==> src/rtl/reg_bank_arbiter_if.sv <==
// rtl/reg_bank_arbiter_if.sv - requester and bank signal bundle for reg_bank_arbiter
//
// Purpose: groups both requester ports and the bank port of reg_bank_arbiter.
// Ports (signals):
//   req0/req1, we0/we1, addr0/addr1, wdata0/wdata1  requester -> arbiter
//   gnt0/gnt1, rvalid0/rvalid1, rdata0/rdata1        arbiter -> requester
//   addr, datain, sig                                arbiter -> bank
//   dataout                                          bank -> arbiter
//   busy                                             arbiter status (clear sweep)
// Modports: slave = arbiter side, master = requester/bank environment side.

interface reg_bank_arbiter_if #(
    parameter int AW = 8,
    parameter int DW = 9
);
    logic          req0;
    logic          req1;
    logic          we0;
    logic          we1;
    logic [AW-1:0] addr0;
    logic [AW-1:0] addr1;
    logic [DW-1:0] wdata0;
    logic [DW-1:0] wdata1;
    logic          gnt0;
    logic          gnt1;
    logic          rvalid0;
    logic          rvalid1;
    logic [DW-1:0] rdata0;
    logic [DW-1:0] rdata1;
    logic [AW-1:0] addr;
    logic [DW-1:0] datain;
    logic          sig;
    logic [DW-1:0] dataout;
    logic          busy;

    modport slave (
        input  req0, req1, we0, we1, addr0, addr1, wdata0, wdata1, dataout,
        output gnt0, gnt1, rvalid0, rvalid1, rdata0, rdata1, addr, datain, sig, busy
    );

    modport master (
        output req0, req1, we0, we1, addr0, addr1, wdata0, wdata1, dataout,
        input  gnt0, gnt1, rvalid0, rvalid1, rdata0, rdata1, addr, datain, sig, busy
    );
endinterface

==> src/rtl/reg_bank_arbiter.sv <==
// rtl/reg_bank_arbiter.sv - two-requester round-robin arbiter for a single-port register bank
//
// Purpose: shares one synchronous-read register bank between two requesters.
// One access is issued per ISSUE cycle; reads return data one cycle later.
// Ports:
//   clk   single clock, rising edge
//   rst   synchronous active-high reset
//   bus   reg_bank_arbiter_if.slave (requester and bank signals)
// Optional feature macro: REG_ARB_CLEAR_EN
//   defined   -> after reset a CLEAR sweep writes 0 to every bank address (busy=1)
//   undefined -> no sweep, busy tied low, bank contents untouched by reset

module reg_bank_arbiter #(
    parameter int AW = 8,
    parameter int DW = 9
) (
    input  logic               clk,
    input  logic               rst,
    reg_bank_arbiter_if.slave  bus
);

    typedef enum logic [1:0] {
        ST_IDLE  = 2'd0,
        ST_ISSUE = 2'd1
`ifdef REG_ARB_CLEAR_EN
        , ST_CLEAR = 2'd2
`endif
    } state_t;

`ifdef REG_ARB_CLEAR_EN
    localparam state_t RESET_STATE = ST_CLEAR;
`else
    localparam state_t RESET_STATE = ST_IDLE;
`endif

    state_t        state_q,   state_d;
    logic          win_q,     win_d;      // requester being served in ISSUE
    logic          we_q,      we_d;
    logic [AW-1:0] addr_q,    addr_d;     // doubles as the sweep counter in CLEAR
    logic [DW-1:0] datain_q,  datain_d;
    logic          last_q,    last_d;     // last-served requester for tie breaks
    logic          rvalid0_q, rvalid0_d;
    logic          rvalid1_q, rvalid1_d;
    logic [DW-1:0] rdata0_q,  rdata0_d;
    logic [DW-1:0] rdata1_q,  rdata1_d;

    logic gnt0_raw;
    logic gnt1_raw;
    logic elig0;
    logic elig1;
    logic pick1;
    logic clearing;

    // Arbitration: a requester granted in this cycle is still holding its
    // request, so it is excluded until it has had a chance to update it.
    always_comb begin
        gnt0_raw = (state_q == ST_ISSUE) && (win_q == 1'b0);
        gnt1_raw = (state_q == ST_ISSUE) && (win_q == 1'b1);
        elig0    = bus.req0 && !gnt0_raw;
        elig1    = bus.req1 && !gnt1_raw;
        // On a tie the requester not served last wins.
        pick1    = elig1 && (!elig0 || !last_q);
`ifdef REG_ARB_CLEAR_EN
        clearing = (state_q == ST_CLEAR);
`else
        clearing = 1'b0;
`endif
    end

    always_comb begin
        state_d   = state_q;
        win_d     = win_q;
        we_d      = we_q;
        addr_d    = addr_q;
        datain_d  = datain_q;
        last_d    = last_q;
        // The bank presents read data the cycle after a read ISSUE.
        rvalid0_d = (state_q == ST_ISSUE) && !we_q && (win_q == 1'b0);
        rvalid1_d = (state_q == ST_ISSUE) && !we_q && (win_q == 1'b1);
        // rdata is passed straight through while rvalid is high and
        // captured at the end of that cycle so it holds afterwards.
        rdata0_d  = rvalid0_q ? bus.dataout : rdata0_q;
        rdata1_d  = rvalid1_q ? bus.dataout : rdata1_q;

        case (state_q)
`ifdef REG_ARB_CLEAR_EN
            ST_CLEAR: begin
                // datain_q is zero from reset, so every sweep cycle writes 0.
                if (addr_q == {AW{1'b1}}) begin
                    state_d = ST_IDLE;
                end else begin
                    addr_d = addr_q + AW'(1);
                end
            end
`endif
            default: begin
                if (elig0 || elig1) begin
                    state_d  = ST_ISSUE;
                    win_d    = pick1;
                    last_d   = pick1;
                    we_d     = pick1 ? bus.we1    : bus.we0;
                    addr_d   = pick1 ? bus.addr1  : bus.addr0;
                    datain_d = pick1 ? bus.wdata1 : bus.wdata0;
                end else begin
                    state_d  = ST_IDLE;
                end
            end
        endcase
    end

    // Outputs are forced to their reset values while rst is high so that an
    // access in flight cannot strobe the bank on the resetting edge.
    always_comb begin
        bus.gnt0    = gnt0_raw && !rst;
        bus.gnt1    = gnt1_raw && !rst;
        bus.sig     = !rst && (((state_q == ST_ISSUE) && we_q) || clearing);
        bus.busy    = !rst && clearing;
        bus.addr    = rst ? '0 : addr_q;
        bus.datain  = rst ? '0 : datain_q;
        bus.rvalid0 = rvalid0_q && !rst;
        bus.rvalid1 = rvalid1_q && !rst;
        bus.rdata0  = rst ? '0 : (rvalid0_q ? bus.dataout : rdata0_q);
        bus.rdata1  = rst ? '0 : (rvalid1_q ? bus.dataout : rdata1_q);
    end

    always_ff @(posedge clk) begin
        if (rst) begin
            state_q   <= RESET_STATE;
            win_q     <= 1'b0;
            we_q      <= 1'b0;
            addr_q    <= '0;
            datain_q  <= '0;
            last_q    <= 1'b1;
            rvalid0_q <= 1'b0;
            rvalid1_q <= 1'b0;
            rdata0_q  <= '0;
            rdata1_q  <= '0;
        end else begin
            state_q   <= state_d;
            win_q     <= win_d;
            we_q      <= we_d;
            addr_q    <= addr_d;
            datain_q  <= datain_d;
            last_q    <= last_d;
            rvalid0_q <= rvalid0_d;
            rvalid1_q <= rvalid1_d;
            rdata0_q  <= rdata0_d;
            rdata1_q  <= rdata1_d;
        end
    end

endmodule

==> src/flat_wrapper.sv <==
// flat-port wrapper written by rule: the top's interface ports become plain ports
module reg_bank_arbiter_flat 
#(
    parameter int AW = 8,
    parameter int DW = 9
)
  (clk, rst, bus_req0, bus_req1, bus_we0, bus_we1, bus_addr0, bus_addr1, bus_wdata0, bus_wdata1, bus_dataout, bus_gnt0, bus_gnt1, bus_rvalid0, bus_rvalid1, bus_rdata0, bus_rdata1, bus_addr, bus_datain, bus_sig, bus_busy);
  reg_bank_arbiter_if #(.AW(AW), .DW(DW)) bus_i ();
  input  logic clk;
  input  logic rst;
  input wire logic [$bits(bus_i.req0)-1:0] bus_req0;
  input wire logic [$bits(bus_i.req1)-1:0] bus_req1;
  input wire logic [$bits(bus_i.we0)-1:0] bus_we0;
  input wire logic [$bits(bus_i.we1)-1:0] bus_we1;
  input wire logic [$bits(bus_i.addr0)-1:0] bus_addr0;
  input wire logic [$bits(bus_i.addr1)-1:0] bus_addr1;
  input wire logic [$bits(bus_i.wdata0)-1:0] bus_wdata0;
  input wire logic [$bits(bus_i.wdata1)-1:0] bus_wdata1;
  input wire logic [$bits(bus_i.dataout)-1:0] bus_dataout;
  output wire logic [$bits(bus_i.gnt0)-1:0] bus_gnt0;
  output wire logic [$bits(bus_i.gnt1)-1:0] bus_gnt1;
  output wire logic [$bits(bus_i.rvalid0)-1:0] bus_rvalid0;
  output wire logic [$bits(bus_i.rvalid1)-1:0] bus_rvalid1;
  output wire logic [$bits(bus_i.rdata0)-1:0] bus_rdata0;
  output wire logic [$bits(bus_i.rdata1)-1:0] bus_rdata1;
  output wire logic [$bits(bus_i.addr)-1:0] bus_addr;
  output wire logic [$bits(bus_i.datain)-1:0] bus_datain;
  output wire logic [$bits(bus_i.sig)-1:0] bus_sig;
  output wire logic [$bits(bus_i.busy)-1:0] bus_busy;
  assign bus_i.req0 = bus_req0;
  assign bus_i.req1 = bus_req1;
  assign bus_i.we0 = bus_we0;
  assign bus_i.we1 = bus_we1;
  assign bus_i.addr0 = bus_addr0;
  assign bus_i.addr1 = bus_addr1;
  assign bus_i.wdata0 = bus_wdata0;
  assign bus_i.wdata1 = bus_wdata1;
  assign bus_i.dataout = bus_dataout;
  assign bus_gnt0 = bus_i.gnt0;
  assign bus_gnt1 = bus_i.gnt1;
  assign bus_rvalid0 = bus_i.rvalid0;
  assign bus_rvalid1 = bus_i.rvalid1;
  assign bus_rdata0 = bus_i.rdata0;
  assign bus_rdata1 = bus_i.rdata1;
  assign bus_addr = bus_i.addr;
  assign bus_datain = bus_i.datain;
  assign bus_sig = bus_i.sig;
  assign bus_busy = bus_i.busy;
  reg_bank_arbiter #(.AW(AW), .DW(DW)) u_core (.clk(clk), .rst(rst), .bus(bus_i));
endmodule
==> config.mk <==
export PLATFORM = asap7
export DESIGN_NAME = reg_bank_arbiter_flat
export DESIGN_NICKNAME = d
export VERILOG_FILES = /design/src/rtl/reg_bank_arbiter_if.sv /design/src/rtl/reg_bank_arbiter.sv /design/src/flat_wrapper.sv
export SDC_FILE = /design/constraint.sdc
export NUM_CORES = 1
export LEC_CHECK = 0
export ABC_CLOCK_PERIOD_IN_PS = 430
export BUFFER_PORTS_ARGS = -buffer_cell BUFx2_ASAP7_75t_R
export CAP_MARGIN = 25
export CORE_ASPECT_RATIO = 1.2
export CORE_MARGIN = 1.2
export CORE_UTILIZATION = 54
export CORNER = TC
export CTS_CLUSTER_DIAMETER = 25
export DETAILED_ROUTE_END_ITERATION = 8
export HOLD_SLACK_MARGIN = 12.0
export PLACE_DENSITY = 0.93
export SLEW_MARGIN = 20
export SYNTH_ARGS = -nofsm -noshare
export SYNTH_HDL_FRONTEND = slang
export SYNTH_SLANG_ARGS = --single-unit
==> constraint.sdc <==
# times in ps, capacitances in fF
create_clock -name clk -period 430 [get_ports clk]
set_input_delay 43 -clock clk [delete_from_list [all_inputs] [get_ports clk]]
set_output_delay 43 -clock clk [all_outputs]
set_load 2 [all_outputs]
After elaboration in Yosys (flattened, before gate mapping)
Cells that the tools add are included.
- flip-flop bits (word level): 42
- bits in latches: 0
- RAM bits: 0
- ROM bits: 0
- bits of input ports: 49
- word-level logic and storage cells: 44
- memories: 0
- add/sub/neg operators: 0
- multipliers: 0
- divide/modulo/power cells: 0
- magnitude comparators: 0
- equal/unequal tests: 1
- shifts and indexed selects: 0
- muxes and demuxes: 10
- bitwise logic cells: 1
- reductions and logical operators: 22
- operators with widths (operator ; number):
    two-way mux 9 bit ; 6
    two-way mux 8 bit ; 2
    logical AND 1 bit ; 14
    zero test 1 bit ; 6
    == test 2 x 1 -> 1 bit (second input constant) ; 1
    logical OR 1 bit ; 2
    two-way mux 1 bit ; 2
    NOT 1 bit ; 1

Longest topological paths before layout
- word-level depth: 8
- mapped depth: 8

Worst setup path before layout
No wires, ideal clock.
- kind: register -> register
- from: register u_core.state_q[0]
- to: register u_core.datain_q[0]
- arrival: 212.1 ps
- data required time: 409.4 ps
- path slack: 197.3 ps
- cell stages (with the launch flop): 9
- clock period less this slack: 232.7 ps
- path through: DFFHQNx1 BUFx6f OAI21x1 AO31x2 BUFx12f BUFx12f NAND2x1 OA211x2 AOI211x1
- longest elaborated chain between the ends: 8
- RTL lines (item ; line ; source):
    start: declaration ; reg_bank_arbiter.sv:36 ; state_t state_q, state_d;
    start signal: assignment ; reg_bank_arbiter.sv:139 ; state_q <= state_d;
    == test 2 x 1 -> 1 bit (*) ; reg_bank_arbiter.sv:57, reg_bank_arbiter.sv:58 ;
    logical AND 1 bit ; reg_bank_arbiter.sv:57 ; gnt0_raw = (state_q == ST_ISSUE) && (win_q == 1'b0);
    zero test 1 bit ; reg_bank_arbiter.sv:59 ; elig0 = bus.req0 && !gnt0_raw;
    logical AND 1 bit ; reg_bank_arbiter.sv:59 ;
    zero test 1 bit ; reg_bank_arbiter.sv:62 ; pick1 = elig1 && (!elig0 || !last_q);
    logical OR 1 bit ; reg_bank_arbiter.sv:62 ;
    logical AND 1 bit ; reg_bank_arbiter.sv:62 ;
    two-way mux 9 bit ; reg_bank_arbiter.sv:103 ; datain_d = pick1 ? bus.wdata1 : bus.wdata0;
    end signal: assignment ; reg_bank_arbiter.sv:143 ; datain_q <= datain_d;
    end: declaration ; reg_bank_arbiter.sv:40 ; logic [DW-1:0] datain_q, datain_d;
Every way passes the cells marked *; elsewhere a longest branch is shown, timed or not.
A chain may end at the register's enable or synchronous reset.

Worst setup path after layout
- from: register u_core.rvalid0_q
- to: output bus_rdata0[6]
- longest elaborated chain between the ends: 2
- RTL lines (item ; line ; source):
    start: declaration ; reg_bank_arbiter.sv:42 ; logic rvalid0_q, rvalid0_d;
    start signal: assignment ; reg_bank_arbiter.sv:145 ; rvalid0_q <= rvalid0_d;
    two-way mux 9 bit ; n/a ;
    two-way mux 9 bit ; reg_bank_arbiter.sv:122 ; bus.rdata0 = rst ? '0 : (rvalid0_q ? bus.dataout : rdata0_q);
    end: declaration ; flat_wrapper.sv:24 ; output wire logic [$bits(bus_i.rdata0)-1:0] bus_rdata0;
Every way passes these cells.

==> results.toml <==
[placed_design]
placedCellCount = 349
place_hpwl_um = 445
pre_cts_slack_ps = 141
placedInstanceArea_um2 = 35.9
port-buffer-count = 88
place_congestion = 0.539

[logic_synthesis]
synth_top_area_share_pct = 40.4
synth_area_leaders = "DFFHQNx1 40%, OA211x2 13%, AOI211x1 11%, NAND2x1 10%, NOR2x1 6.8%"
yosys_warnings = 1
synth_nets = 268
synth_top_area_cell = "DFFHQNx1"
ys_seq_area_share_pct = 40.4
synthCells = 219
yosysUniqueCellTypes = 21
synth.ff_latch_count = 41
syn_area_um2 = 29.6
synth_area_per_cell_um2 = 0.135

[grt]
grt_max_degree = 38
grt_pass1_vias = 2083
gr-total-overflow = 0
grt_pass1_wl_um = 906
grt_usage_pct = 7.17

[status]
status = "finished, final reports clean"

[cells_and_area]
antennaDiodeCount = 0
final_cell_mix = "93 x BUFx2, 41 x DFFHQNx1, 35 x NAND2x1"
area_growth_pct = 24.1
final_area_um2 = 36.7
drive_gt1_share_pct = 47.5
final_common_cell = "BUFx2"
final_cells = 357
nets = 347

[sta]
slew_headroom_pct = 44.6
skew_ps = 5.67
setup_viol = 0
max_freq_mhz = 3210
finalMaxSlewViolations = 0
fin_crit_sh_pct = 72.5
setup_slack_ps = 118
hold_viol_final = 0
rsz0062_at_grt = "no"
fin_crit_ps = 312
tightestPinTransition_ps = 177
whs_ps = 18.0
fin_setup_tns_ps = 0

[route]
routed_wl_um = 558
wl_per_cell_um = 1.56
vias = 2153
ant_nets = 0
viasPerCell = 6.03
first_iter_violations = 21
drcViolationCount = 0
first_pass_iters = 4

[worst_setup_path]
path_class = "register to output port"
critPathArrivalTime_ps = 269
cp.required_ps = 387
reg2reg_depth = 5
worstSetupEndpointType = "output port"
crit_fanout = 11
cp-start-kind = "register"

[clocking]
cts_resized = 0
htreeDepth = 2
cts_tree = "built"
path_clk_slew_ps = 36
root_buffer = "BUFx2"
cts_buffers = 5
clock_path_buffers = 2
clk_latency_ps = 54
cts_hold_buffers = 0
post-cts-setup-buffers = 0
clock-sinks = 41

[pwr]
power_leakage_uw = 0.0297
powerDensity_mw_per_mm2 = 6820
ir_drop_uv = 1780

[floorplan]
core_area_um2 = 52.4
die-area_um2 = 96.3
die_h_um = 10.5
boundaryPins = 90
rows = 29
die_w_um = 9.16
initial_core_util_pct = 56.5

[job]
maxCapViolCount = 0

[hold_path]
min_path_cells = 2
hp-class = "input pin to register"
## cell type report
class | count | area (µm²)
fillers | 295 | 15.7
multi-input cells | 132 | 14.4
flip-flops and latches | 41 | 12.0
repair buffers | 91 | 6.68
well taps | 58 | 1.69
inverters | 26 | 1.15
clock buffers | 8 | 0.802
tie cells | 1 | 0.0437
## registers in the layout (all words and copies together) (netlist names)
| signal | count |
|---|---|
| u_core.last_q | 1 |
| u_core.state_q | 1 |
| u_core.rdata0_q | 9 |
| u_core.rdata1_q | 9 |
| u_core.rvalid0_q | 1 |
| u_core.rvalid1_q | 1 |
| u_core.addr_q | 8 |
| u_core.win_q | 1 |
| u_core.we_q | 1 |
| u_core.datain_q | 9 |
## metrics by stage
stage	utilization [%]	power (µW)
after detailed placement	68.5	190
after global routing	70.1	258
after CTS	70.1	252
after global placement	68.5	189
final	70.1	251
after floorplan	-	178
## synth_stat cells
library cell	n
DFFHQNx1	41
NAND2x1	35
OA211x2	33
INVx1	25
NOR2x1	23
AOI211x1	18
BUFx2	12
AND2x2	5
OAI21x1	4
OR3x1	4
AND3x1	3
BUFx6f	3
OA21x2	3
AO21x1	2
BUFx12f	2
AO31x2	1
AOI21x1	1
BUFx3	1
BUFx4f	1
INVx2	1
TIELOx1	1
## logic make-up (layout without fill, tap and decap cells)
kind of cell | Yosys count | count (layout) | share of synthesized area [%]
compound gates | 62 | 62 | 28.0
buf+inv | 45 | 125 | 10.8
flops | 41 | 41 | 40.4
other cells | 1 | 1 | 0.148
simple gates | 70 | 70 | 20.7
## where the power goes
part | total, µW | switching, µW | internal, µW
clock network | 65.7 | 35.7 | 30.0
logic | 54.6 | 27.5 | 27.1
registers | 130 | 7.26 | 123
total | 251 | 70.5 | 180
## worst max-delay path: stages (launching register included)
cell and delay [ps]:
DFFHQNx1 99, BUFx3 43, NAND2x1 11, OA211x2 37, BUFx2 24
## final timing paths
check / startpoint / endpoint / slack [ps]
worst max register to register: u_core.win_q / u_core.datain_q[6] / 130
worst min register to register: u_core.addr_q[3] / u_core.addr_q[3] / 59
worst min-delay path: bus_dataout[3] / u_core.rdata0_q[3] / 18
worst max-delay path: u_core.rvalid0_q / bus_rdata0[6] / 118
## layer usage
layer  up-vias  wire [µm]  GRT usage (%)
M1         888          -              -
M2        1077        207           14.1
M3         146        245           13.4
M4          42         70           4.52
M5           0         35           3.37
M6           0          0              0
M7           -          0              0
No activity file was read; power rests on OpenSTA's default activity.
